`src/rtl/multicycle_accumulator_cpu.sv`:
```
// rtl/multicycle_accumulator_cpu.sv - multi-cycle accumulator CPU with req/valid instruction and data ports
// FETCH/DECODE/MEM/EXEC/HALT sequencer; every output comes straight from a flop.
module multicycle_accumulator_cpu #(
   parameter int unsigned DATA_W   = 32,
   parameter int unsigned PC_W     = 8,
   parameter int unsigned DADDR_W  = 9,
   parameter int unsigned RESET_PC = 0,
   parameter int unsigned CNT_W    = 32
) (
   input  logic               clk,
   input  logic               reset,
   output logic               imem_req,
   output logic [PC_W-1:0]    imem_addr,
   input  logic               imem_valid,
   input  logic [15:0]        imem_rdata,
   output logic               dmem_req,
   output logic               dmem_we,
   output logic [DADDR_W-1:0] dmem_addr,
   output logic [DATA_W-1:0]  dmem_wdata,
   input  logic               dmem_valid,
   input  logic [DATA_W-1:0]  dmem_rdata,
   output logic               halted,
   output logic [DATA_W-1:0]  acc,
   output logic [PC_W-1:0]    pc,
   output logic [CNT_W-1:0]   retired
);

   typedef enum logic [2:0] {
      S_FETCH,
      S_DECODE,
      S_MEM,
      S_EXEC,
      S_HALT
   } state_e;

   typedef enum logic [2:0] {
      OP_JMP  = 3'b000,
      OP_JRP  = 3'b001,
      OP_LDN  = 3'b010,
      OP_STO  = 3'b011,
      OP_SUBA = 3'b100,
      OP_SUBB = 3'b101,
      OP_CMP  = 3'b110,
      OP_STP  = 3'b111
   } op_e;

   state_e               state_q,      state_d;
   logic [PC_W-1:0]      pc_q,         pc_d;
   logic [DATA_W-1:0]    acc_q,        acc_d;
   logic [15:0]          ir_q,         ir_d;
   logic [DATA_W-1:0]    mdr_q,        mdr_d;
   logic [CNT_W-1:0]     retired_q,    retired_d;
   logic                 halted_q,     halted_d;
   logic                 imem_req_q,   imem_req_d;
   logic                 dmem_req_q,   dmem_req_d;
   logic                 dmem_we_q,    dmem_we_d;
   logic [DADDR_W-1:0]   dmem_addr_q,  dmem_addr_d;
   logic [DATA_W-1:0]    dmem_wdata_q, dmem_wdata_d;

   op_e                  opcode;
   logic                 unused_ir_bits;

   assign opcode         = op_e'(ir_q[15:13]);
   // Operand bits above DADDR_W are architecturally ignored.
   assign unused_ir_bits = ^ir_q;

   always_comb begin
      state_d      = state_q;
      pc_d         = pc_q;
      acc_d        = acc_q;
      ir_d         = ir_q;
      mdr_d        = mdr_q;
      retired_d    = retired_q;
      halted_d     = halted_q;
      imem_req_d   = imem_req_q;
      dmem_req_d   = dmem_req_q;
      dmem_we_d    = dmem_we_q;
      dmem_addr_d  = dmem_addr_q;
      dmem_wdata_d = dmem_wdata_q;

      case (state_q)
         S_FETCH: begin
            if (!imem_req_q) begin
               imem_req_d = 1'b1;
            end else if (imem_valid) begin
               imem_req_d = 1'b0;
               ir_d       = imem_rdata;
               pc_d       = pc_q + PC_W'(1);
               state_d    = S_DECODE;
            end
         end

         S_DECODE: begin
            case (opcode)
               OP_STP: begin
                  state_d   = S_HALT;
                  halted_d  = 1'b1;
                  retired_d = retired_q + CNT_W'(1);
               end
               OP_CMP:  state_d = S_EXEC;
               default: state_d = S_MEM;
            endcase
         end

         S_MEM: begin
            // Address, direction and write data are captured once with req and held until valid.
            if (!dmem_req_q) begin
               dmem_req_d   = 1'b1;
               dmem_we_d    = (opcode == OP_STO);
               dmem_addr_d  = ir_q[DADDR_W-1:0];
               dmem_wdata_d = acc_q;
            end else if (dmem_valid) begin
               dmem_req_d = 1'b0;
               dmem_we_d  = 1'b0;
               mdr_d      = dmem_rdata;
               state_d    = S_EXEC;
            end
         end

         S_EXEC: begin
            case (opcode)
               OP_JMP:  pc_d  = mdr_q[PC_W-1:0];
               OP_JRP:  pc_d  = pc_q + mdr_q[PC_W-1:0];
               OP_LDN:  acc_d = -mdr_q;
               OP_SUBA,
               OP_SUBB: acc_d = acc_q - mdr_q;
               OP_CMP: begin
                  if (acc_q[DATA_W-1]) pc_d = pc_q + PC_W'(1);
               end
               default: ;
            endcase
            retired_d = retired_q + CNT_W'(1);
            state_d   = S_FETCH;
         end

         S_HALT: ;

         default: state_d = S_FETCH;
      endcase
   end

   always_ff @(posedge clk) begin
      if (reset) begin
         state_q      <= S_FETCH;
         pc_q         <= PC_W'(RESET_PC);
         acc_q        <= '0;
         ir_q         <= '0;
         mdr_q        <= '0;
         retired_q    <= '0;
         halted_q     <= 1'b0;
         imem_req_q   <= 1'b0;
         dmem_req_q   <= 1'b0;
         dmem_we_q    <= 1'b0;
         dmem_addr_q  <= '0;
         dmem_wdata_q <= '0;
      end else begin
         state_q      <= state_d;
         pc_q         <= pc_d;
         acc_q        <= acc_d;
         ir_q         <= ir_d;
         mdr_q        <= mdr_d;
         retired_q    <= retired_d;
         halted_q     <= halted_d;
         imem_req_q   <= imem_req_d;
         dmem_req_q   <= dmem_req_d;
         dmem_we_q    <= dmem_we_d;
         dmem_addr_q  <= dmem_addr_d;
         dmem_wdata_q <= dmem_wdata_d;
      end
   end

   assign imem_req   = imem_req_q;
   assign imem_addr  = pc_q;
   assign dmem_req   = dmem_req_q;
   assign dmem_we    = dmem_we_q;
   assign dmem_addr  = dmem_addr_q;
   assign dmem_wdata = dmem_wdata_q;
   assign halted     = halted_q;
   assign acc        = acc_q;
   assign pc         = pc_q;
   assign retired    = retired_q;

endmodule

```
`config.mk`:
```
export PLATFORM = asap7
export DESIGN_NAME = multicycle_accumulator_cpu
export DESIGN_NICKNAME = d
export VERILOG_FILES = /design/src/rtl/multicycle_accumulator_cpu.sv
export SDC_FILE = /design/constraint.sdc
export NUM_CORES = 1
export LEC_CHECK = 0
export BUFFER_PORTS_ARGS = -buffer_cell BUFx3_ASAP7_75t_R
export CAP_MARGIN = 15
export CORE_MARGIN = 2
export CORE_UTILIZATION = 55
export CORNER = WC
export CTS_BUF_LIST = BUFx2_ASAP7_75t_R BUFx4_ASAP7_75t_R BUFx8_ASAP7_75t_R
export CTS_CLUSTER_SIZE = 14
export DETAILED_ROUTE_END_ITERATION = 12
export PLACE_DENSITY = 0.78
export SLEW_MARGIN = 40
export SYNTH_ARGS = -nofsm -noshare
export SYNTH_HDL_FRONTEND = slang
export SYNTH_SLANG_ARGS = --single-unit
```
`constraint.sdc`:
```
# times in ps, capacitances in fF
create_clock -name clk -period 830 [get_ports clk]
set_input_delay 166 -clock clk [delete_from_list [all_inputs] [get_ports clk]]
set_output_delay 166 -clock clk [all_outputs]
set_load 1 [all_outputs]
```
==> flow_metrics.env, run 1 <==
export IMPL_core_sq_um=321
export IMPL_drt_iter0_drc=368
export IMPL_relSlewSlack=0.430
export IMPL_setup_viol=0
export IMPL_seq_area_sq_um=47.9
export IMPL_use_m4=0.0299
export IMPL_p_clk_frac=0.254
export IMPL_ant_nets=0
export IMPL_hold_viol=0
export IMPL_viasPerCell=8.05
export IMPL_async_flop_share=0
export IMPL_cap_violations=0
export IMPL_worstPathCellList="OR3x1 -> AND2x2 -> OR5x1 -> OR5x1 -> OR5x1 -> OR5x1 -> OR4x1 -> OR3x1 -> XNOR2x1 -> AND2x2"
export IMPL_crit_slowest_cell="DFFHQNx2"
export IMPL_vdd_drop_max_mv=1.20
export IMPL_cpMostUsedCell="OR5x1"
export IMPL_track_usage=0.0951
export IMPL_fillers=1709
export IMPL_cp_arrival_ps=893
export IMPL_synth_top_area_cell="DFFHQNx1"
export IMPL_cts_tree="built"
export IMPL_cts_root_buf="BUFx4"
export IMPL_grt_max_degree=75
export IMPL_postCtsSetupBuffers=0
export IMPL_r2r_slack_ps=38
export IMPL_total_power_mw=0.570
export IMPL_die_height_um=22.1
export IMPL_io_pins=177
export IMPL_nets=1610
export IMPL_slowest_delay_ps=117
export IMPL_min_path_type="in2reg"
export IMPL_p_sw_mw=0.184
export IMPL_startpoint_type="register"
export IMPL_synth_flop_cell="DFFHQNx1"
export IMPL_insertion_delay_ps=123
export IMPL_timing_rr_end="retired[31]"
export IMPL_layout_cells_most_common_list="181 x BUFx3, 161 x DFFHQNx1, 145 x INVx1"
export IMPL_grt_ovfl_total=0
export IMPL_worstRegToRegCells=10
export IMPL_drc=0
export IMPL_hold_ws_ps=73.2
export IMPL_ys_seq_elements=164
export IMPL_initial_core_util=0.561
export IMPL_fin_skew_ps=8.46
export IMPL_layout_setup_ws_ps=38.0
export IMPL_criticalPathCategory="reg2reg"
export IMPL_rows=66
export IMPL_drv_slew=0
export IMPL_drive_gt1_frac=0.438
export IMPL_die_x_um=22.1
export IMPL_p_sw_frac=0.323
export IMPL_grtUsagem3=0.185
export IMPL_clkTransAtPathRegs_ps=30
export IMPL_synth_cell_types=39
export IMPL_end_kind="register"
export IMPL_power_density_nw_per_um2=2980
export IMPL_cp_max_fo=6
export IMPL_diodes=0
export IMPL_outcome="complete, no violations"
export IMPL_period_minus_slack_ps=792
export IMPL_tns_ps=0
export IMPL_combPwrFrac=0.340
export IMPL_rsz0062_at_grt="no"
export IMPL_total_leakage_power_nw=3100
export IMPL_synth_area_sq_um=180
export IMPL_dp_slack_ps=47.6
export IMPL_clockBufferDepth=2
export IMPL_dieArea_sq_um=488
export IMPL_hold_buffers=0
export IMPL_dp_hpwl_mm=2.86
export IMPL_synth_cells=1566
export IMPL_routabilityCongestion=0.580
export IMPL_multi_input_area_sq_um=109
export IMPL_ys_seq_area_frac=0.265
export IMPL_firstDrtPassIters=6
export IMPL_final_common_cell="BUFx3"
export IMPL_fmax_mhz=1260
export IMPL_cts_resized_gates=0
export IMPL_hold_start="reset"
export IMPL_cts_made_buffers=17
export IMPL_ys_warn_count=1
export IMPL_grt_first_pass_wirelength_mm=6.12
export IMPL_post_drt_wl_per_cell_um=2.32
export IMPL_syn_avg_cell_area_sq_um=0.115
export IMPL_synth_nets=1620
export IMPL_vias=13700
export IMPL_wirelength_mm=3.94
export IMPL_rr_startpoint="ir_q[15]"
export IMPL_h_tree_depth=4
export IMPL_power_frac_seq=0.406
export IMPL_whs_path_depth=2
export IMPL_port_buffers=172
export IMPL_worst_pin_slew_ps=183
export IMPL_fin_crit_sh=0.954
export IMPL_synth_area_leaders="DFFHQNx1 27%, BUFx2 9.3%, OA211x2 8.3%"
export IMPL_cp_data_required_time_ps=931
export IMPL_yosysTopAreaCellShare=0.265
export IMPL_cell_internal_pwr_mw=0.383
export IMPL_grt_pass1_vias=12000
export IMPL_whs_endpoint="state_q[2]"
export IMPL_area_delta_synth_final_pct=6.18
export IMPL_grt_busiest_layer="M2"
export IMPL_clock_sinks=164
export IMPL_use_m2=0.222
==> critical path: cells and delay by family, from the launching register on <==
family	cells	cell delay, ps
flops	1	117
simple gates	9	629
xor+xnor	1	21
==> final cells by class <==
type                    instances  area share
well taps                     132      0.0201
clock buffers                  21      0.0183
repair buffers                202      0.0974
inverters                     148      0.0342
clock inverters                11      0.0103
flip-flops and latches        164       0.250
multi-input cells            1023       0.570
==> power groups by stage <==
stage / clock network [mW] / registers (mW) / logic (mW)
finish: 0.145 / 0.231 / 0.194
detailed placement: 0 / 0.238 / 0.193
global route: 0.153 / 0.232 / 0.204
global placement: 0 / 0.238 / 0.191
floorplan: 0 / 0.235 / 0.173
CTS: 0.147 / 0.231 / 0.193
==> cells in the mapped netlist, types with 2 or more instances <==
cell type,number
OAI21x1,16
OR5x1,9
OAI22x1,9
NAND2x1,118
XNOR2x2,60
AND2x2,129
MAJx2,20
AO31x2,2
BUFx2,229
AOI22x1,2
AOI211x1,2
XOR2x2,9
NOR3x1,6
NOR2x1,65
AND4x1,10
OR2x2,28
AND5x1,3
NAND3x1,3
OR4x1,14
AO21x1,87
OA22x2,7
OA21x2,52
OA211x2,128
AO32x1,41
OA31x2,10
AOI21x1,21
FAx1,2
OR3x1,64
AO221x1,13
AO22x1,29
INVx1,148
DFFHQNx1,164
AND3x1,60
==> sequential cells by signal, summed over array words and instances, names as in the netlist, 3 cells and up <==
signal,cells
imem_addr,8
acc,32
state_q,3
mdr_q,32
ir_q,12
retired,32
dmem_wdata,32
dmem_addr,9
==> cell families after synthesis <==
kind of cell               after synthesis  synth area share
xor gates and xnor gates                70            0.0624
DFF                                    164             0.265
AOI/OAI and AO/OA                      422             0.271
buffers and inverters                  379             0.130
and+or+nand+nor                        509             0.255
adders and majority gates               22            0.0168
==> through the flow <==
step	cells	utilization	cell area [sq um]
floorplan	1566	-	180
global placement	1662	0.574	184
detailed placement	1664	0.574	185
CTS	1696	0.591	190
global route	1701	0.595	191
finish	1701	0.595	191
==> layer usage <==
metal  vias up  routed length, um
M2        7415               1530
M3         864               1860
M1        5268                  -
M5           0                144
M7           -                  0
M4         154                412
M6           0                  0
==> worst max-delay path by stage <==
stage                         from          end  slack [ps]
after floorplan           ir_q[14]      acc[26]           9
after global placement    ir_q[15]  retired[31]          56
after detailed placement  ir_q[15]  retired[31]          48
after CTS                 ir_q[15]  retired[31]          43
after global routing      ir_q[15]  retired[31]          22
final                     ir_q[15]  retired[31]          38
Note: power is estimated with default switching activity, not from simulation.
==> inputs of run 2 (changes only) <==
- CORE_ASPECT_RATIO: unset -> 1.5
==> run 2 against run 1 <==
Register-to-register slack gained 9 ps. Largest cell class unchanged. Global-route usage grew 0.12 points. Sequential cell count is the same. Die area grew 0.61%. Routed wire length grew 2.0%. Non-clock buffer count grew 12. Critical endpoint is now acc[26]. First-iteration DRC count shrank 2.7%. Hold slack gained 4.8 ps. Worst setup slack gained 8.7 ps.
==> flow_metrics.env, run 2 (same netlist as run 1, synthesis figures left out) <==
export IMPL_nets=1622
export IMPL_worstRegToRegCells=14
export IMPL_grtUsagem3=0.208
export IMPL_layoutNonFillerInstCount=1743
export IMPL_combPwrFrac=0.339
export IMPL_worstPathCellList="BUFx5 -> INVx2 -> AND3x1 -> NOR2x1 -> FAx1 -> AO31x2 -> AO32x1 -> AO31x2 -> AND4x1 -> OA31x2 -> OA211x2 -> NOR3x1 -> OR4x1 -> NAND3x1"
export IMPL_p_clk_frac=0.268
export IMPL_use_m4=0.0270
export IMPL_end_kind="register"
export IMPL_total_leakage_power_nw=3140
export IMPL_design_area_sq_um=196
export IMPL_clkTransAtPathRegs_ps=30
export IMPL_dpl_instance_area_sq_um=186
export IMPL_multi_input_area_sq_um=109
export IMPL_grt_busiest_layer="M3"
export IMPL_dp_cells=1699
export IMPL_grt_max_degree=85
export IMPL_cap_violations=0
export IMPL_criticalPathCategory="reg2reg"
export IMPL_drv_slew=0
export IMPL_use_m2=0.203
export IMPL_cpMostUsedCell="AO31x2"
export IMPL_track_usage=0.0963
export IMPL_post_drt_wl_per_cell_um=2.31
export IMPL_cts_resized_gates=0
export IMPL_hold_buffers=0
export IMPL_h_tree_depth=4
export IMPL_fmax_mhz=1280
export IMPL_diodes=0
export IMPL_cp_arrival_ps=859
export IMPL_die_x_um=18.8
export IMPL_slowest_delay_ps=99
export IMPL_core_sq_um=321
export IMPL_wirelength_mm=4.02
export IMPL_grt_ovfl_total=0
export IMPL_fin_crit_sh=0.944
export IMPL_cell_internal_pwr_mw=0.384
export IMPL_layout_cells_most_common_list="185 x BUFx3, 162 x DFFHQNx1, 145 x INVx1"
export IMPL_drc=0
export IMPL_cts_root_buf="BUFx8"
export IMPL_fin_skew_ps=10.5
export IMPL_die_height_um=26.2
export IMPL_area_delta_synth_final_pct=8.53
export IMPL_p_sw_mw=0.200
export IMPL_finish_utilization=0.609
export IMPL_power_frac_seq=0.393
export IMPL_setup_viol=0
export IMPL_p_sw_frac=0.341
export IMPL_worst_pin_slew_ps=180
export IMPL_timing_rr_end="acc[26]"
export IMPL_port_buffers=172
export IMPL_cp_startpoint="ir_q[15]"
export IMPL_rows=81
export IMPL_clock_sinks=164
export IMPL_vdd_drop_max_mv=1.51
export IMPL_rsz0062_at_grt="no"
export IMPL_layout_setup_ws_ps=46.7
export IMPL_cts_made_buffers=17
export IMPL_initial_core_util=0.561
export IMPL_dieArea_sq_um=491
export IMPL_drt_iter0_drc=358
export IMPL_fillers=1700
export IMPL_cp_endpoint="acc[26]"
export IMPL_cp_max_fo=20
export IMPL_ant_nets=0
export IMPL_clockBufferDepth=2
export IMPL_cts_tree="built"
export IMPL_min_path_type="reg2reg"
export IMPL_grt_pass1_vias=12300
export IMPL_viasPerCell=7.79
export IMPL_cp_data_required_time_ps=906
export IMPL_startpoint_type="register"
export IMPL_relSlewSlack=0.439
export IMPL_seq_area_sq_um=47.9
export IMPL_r2r_slack_ps=47
export IMPL_outcome="complete, no violations"
export IMPL_vias=13600
export IMPL_tns_ps=0
export IMPL_power_density_nw_per_um2=3000
export IMPL_grt_first_pass_wirelength_mm=6.22
export IMPL_routabilityCongestion=0.564
export IMPL_drive_gt1_frac=0.441
export IMPL_hold_viol=0
export IMPL_postCtsSetupBuffers=0
export IMPL_rr_startpoint="ir_q[15]"
export IMPL_dp_hpwl_mm=2.93
export IMPL_firstDrtPassIters=4
export IMPL_period_minus_slack_ps=783
export IMPL_crit_slowest_cell="DFFHQNx2"
export IMPL_final_common_cell="BUFx3"
export IMPL_io_pins=177
export IMPL_insertion_delay_ps=102
export IMPL_dp_slack_ps=57.0
## run 2: power groups by stage
stage	Combinational, mW	Sequential, mW	Clock [mW]
after floorplan	0.173	0.235	0
after global placement	0.193	0.238	0
after CTS	0.195	0.231	0.158
final	0.199	0.231	0.157
after global routing	0.209	0.232	0.165
after detailed placement	0.195	0.238	0
## run 2: stage by stage
stage | total power [mW] | hold WS [ps]
2_1_floorplan | 0.407 | 76.3
3_3_place_gp | 0.431 | 79.5
3_5_place_dp | 0.432 | 79.0
4_1_cts | 0.585 | 79.0
5_1_grt | 0.605 | 84.0
6_report | 0.587 | 78.0
## run 2: area by class of cell
type / instances / area share
clock buffers: 17 / 0.0152
clock inverters: 15 / 0.0226
inverters: 148 / 0.0335
multi-input cells: 1023 / 0.557
flip-flops and latches: 164 / 0.245
well taps: 162 / 0.0241
repair buffers: 214 / 0.103
## run 2: worst min path at each step
stage / start / end / slack [ps] / cells past startpoint
floorplan: halted / halted / 76 / 1
finish: halted / halted / 78 / 1
CTS: halted / halted / 79 / 1
global placement: halted / halted / 79 / 1
detailed placement: halted / halted / 79 / 1
global route: halted / halted / 84 / 1
## run 2: worst max-delay path, delay by kind of cell, from the launching register on
kind | cells | cell delay (ps)
flops | 1 | 99
fa+ha+maj | 1 | 65
simple gates | 6 | 244
buf+inv | 2 | 87
compound gates | 5 | 261
## run 2: layer usage
layer	wire length (um)	up-vias
M1	-	5290
M2	1420	7355
M3	2080	804
M4	371	136
M5	146	0
M6	0	0
M7	0	-
==> inputs of run 3 (changes only) <==
- ABC_AREA: unset -> 1
- CORE_UTILIZATION: 55 -> 54
- PLACE_DENSITY: 0.78 -> 0.77
==> run 3 against run 2 <==
Synthesized area is 9.5% lower. Sequential cell count stayed put. Core utilization is 1.4 points higher. Power is 10% higher. Fmax is 14% higher. Via count is 11% lower. Global-route usage is 0.16 points higher. Final area is 5.4% lower. Combinational power is 32% higher. Worst setup slack better by 97 ps. Sequential power is 6% higher. Count of clock-buffer cells in the layout is 2 higher. Critical path type unchanged. Highest routed layer unchanged.
==> flow_metrics.env, run 3 <==
export IMPL_synth_area_leaders="DFFHQNx1 29%, OA21x2 14%, OAI21x1 8.7%"
export IMPL_post_drt_wl_per_cell_um=2.13
export IMPL_fin_crit_sh=0.827
export IMPL_end_kind="register"
export IMPL_setup_viol=0
export IMPL_insertion_delay_ps=124
export IMPL_drt_iter0_drc=131
export IMPL_drv_slew=0
export IMPL_rsz0062_at_grt="no"
export IMPL_synth_cells=1428
export IMPL_cap_violations=0
export IMPL_fin_skew_ps=8.71
export IMPL_track_usage=0.0979
export IMPL_worst_pin_slew_ps=172
export IMPL_power_frac_seq=0.380
export IMPL_startpoint_type="register"
export IMPL_grt_pass1_vias=11600
export IMPL_p_clk_frac=0.215
export IMPL_diodes=0
export IMPL_final_common_cell="INVx1"
export IMPL_min_path_type="in2reg"
export IMPL_async_flop_share=0
export IMPL_area_delta_synth_final_pct=13.4
export IMPL_grt_ovfl_total=0
export IMPL_ant_nets=0
export IMPL_design_area_sq_um=185
export IMPL_dp_slack_ps=148
export IMPL_port_buffers=172
export IMPL_initial_core_util=0.549
export IMPL_critPathTopFamily="simple AND/OR/NAND/NOR gates"
export IMPL_vdd_drop_max_mv=1.28
export IMPL_tns_ps=0
export IMPL_rows=78
export IMPL_synth_nets=1482
export IMPL_drive_gt1_frac=0.348
export IMPL_crit_slowest_cell="DFFHQNx1"
export IMPL_combPwrFrac=0.405
export IMPL_wirelength_mm=3.72
export IMPL_ys_seq_area_frac=0.293
export IMPL_cts_made_buffers=17
export IMPL_grt_max_degree=59
export IMPL_firstDrtPassIters=4
export IMPL_total_power_mw=0.647
export IMPL_worstPathCellList="INVx3 -> NAND2x2 -> BUFx5 -> OAI21x1 -> NAND2x1 -> NOR2x1 -> NAND2x1 -> INVx1 -> NAND2x1 -> NOR2x1 -> NOR2x1 -> AOI21x1 -> AOI21x1"
export IMPL_path_buf_inv=3
export IMPL_clkTransAtPathRegs_ps=30
export IMPL_die_x_um=18.2
export IMPL_cts_root_buf="BUFx4"
export IMPL_postCtsSetupBuffers=0
export IMPL_dp_hpwl_mm=2.95
export IMPL_yosysTopAreaCellShare=0.293
export IMPL_synth_flop_cell="DFFHQNx1"
export IMPL_io_pins=177
export IMPL_synth_top_area_cell="DFFHQNx1"
export IMPL_syn_avg_cell_area_sq_um=0.114
export IMPL_total_leakage_power_nw=2890
export IMPL_drc=0
export IMPL_dpl_instance_area_sq_um=180
export IMPL_criticalPathCategory="reg2reg"
export IMPL_dieArea_sq_um=460
export IMPL_cell_internal_pwr_mw=0.421
export IMPL_fillers=1616
export IMPL_vias=12100
export IMPL_p_sw_frac=0.344
export IMPL_ys_warn_count=1
export IMPL_cp_max_fo=18
export IMPL_h_tree_depth=4
export IMPL_clock_sinks=164
export IMPL_grt_first_pass_wirelength_mm=5.81
export IMPL_period_minus_slack_ps=687
export IMPL_cts_resized_gates=0
export IMPL_hold_buffers=0
export IMPL_layout_setup_ws_ps=143
export IMPL_outcome="complete, no violations"
export IMPL_cp_data_required_time_ps=929
export IMPL_ys_seq_elements=164
export IMPL_power_density_nw_per_um2=3500
export IMPL_fmax_mhz=1460
export IMPL_cp_arrival_ps=786
export IMPL_p_sw_mw=0.223
export IMPL_relSlewSlack=0.463
export IMPL_synth_cell_types=35
export IMPL_routabilityCongestion=0.584
export IMPL_slowest_delay_ps=118
export IMPL_viasPerCell=6.95
export IMPL_core_sq_um=297
export IMPL_nets=1632
export IMPL_cts_tree="built"
export IMPL_hold_viol=0
export IMPL_layout_cells_most_common_list="258 x INVx1, 223 x OA21x2, 178 x BUFx3"
export IMPL_synth_commonest_cells="262 x INVx1, 223 x OA21x2, 164 x DFFHQNx1, 139 x NAND2x1, 122 x OAI21x1"
export IMPL_synth_most_common_cell="INVx1"
export IMPL_clockBufferDepth=2
export IMPL_synth_area_sq_um=163
export IMPL_die_height_um=25.3
run 3: cell types whose count changed after synthesis, moves of 37 or more:
| cell | change |
|---|---|
| OAI21x1 | +106 |
| NOR2x1 | +39 |
| OA211x2 | -123 |
| OR3x1 | -53 |
| XNOR2x2 | -57 |
| AO21x1 | -42 |
| AND2x2 | -92 |
| OA21x2 | +171 |
| AOI21x1 | +70 |
| INVx1 | +114 |
| AO32x1 | -37 |
| BUFx2 | -172 |
run 3: through the flow:
step / std cells / hold slack, ps / util
finish: 1747 / 74.3 / 0.623
global route: 1747 / 63.7 / 0.623
CTS: 1745 / 69.3 / 0.622
detailed placement: 1713 / 79.9 / 0.605
global placement: 1708 / 77.5 / 0.603
floorplan: 1428 / 75.8 / -
run 3: layer usage:
layer,global-route usage,vias to the layer above,wire [um]
M5,0.0312,0,149
M1,-,4890,-
M2,0.176,6610,1190
M6,0,0,0
M7,0,-,0
M3,0.225,531,2040
M4,0.0396,116,344
run 3: area by class of cell:
type / instances / area, sq um / share of cell area
Tap cell: 156 / 4.55 / 0.0246
Sequential cell: 164 / 47.8 / 0.258
Timing Repair Buffer: 196 / 17.7 / 0.0955
Clock buffer: 19 / 3.15 / 0.0170
Inverter: 266 / 11.9 / 0.0641
Clock inverter: 13 / 1.84 / 0.00993
Multi-Input combinational cell: 933 / 98.1 / 0.530
run 3: path summary, 6_finish.rpt:
kind | endpoint | depth (start not counted) | startpoint | slack (ps)
hold reg to reg | retired[22] | 1 | retired[22] | 80
hold / removal | mdr_q[19] | 2 | dmem_rdata[19] | 74
setup / recovery | acc[24] | 13 | ir_q[15] | 143
setup reg to reg | acc[24] | 13 | ir_q[15] | 143
run 3: kinds of logic (layout without fill, tap and decap cells):
kind of cell             after synthesis  count (layout)  share of synthesized area
buffers and inverters                331             494                      0.105
adder cells (fa/ha/maj)                7               7                    0.00653
AND/OR/NAND/NOR                      398             398                      0.236
flip-flops                           164             164                      0.293
AO/OA/AOI/OAI                        492             492                      0.324
XOR/XNOR                              36              36                     0.0355
run 3: power groups by stage:
stage / combinational [mW] / sequential (mW) / clock, mW
after global placement: 0.256 / 0.253 / 0
after global routing: 0.276 / 0.247 / 0.147
after floorplan: 0.209 / 0.250 / 0
final: 0.262 / 0.246 / 0.139
after CTS: 0.264 / 0.246 / 0.140
after detailed placement: 0.263 / 0.253 / 0
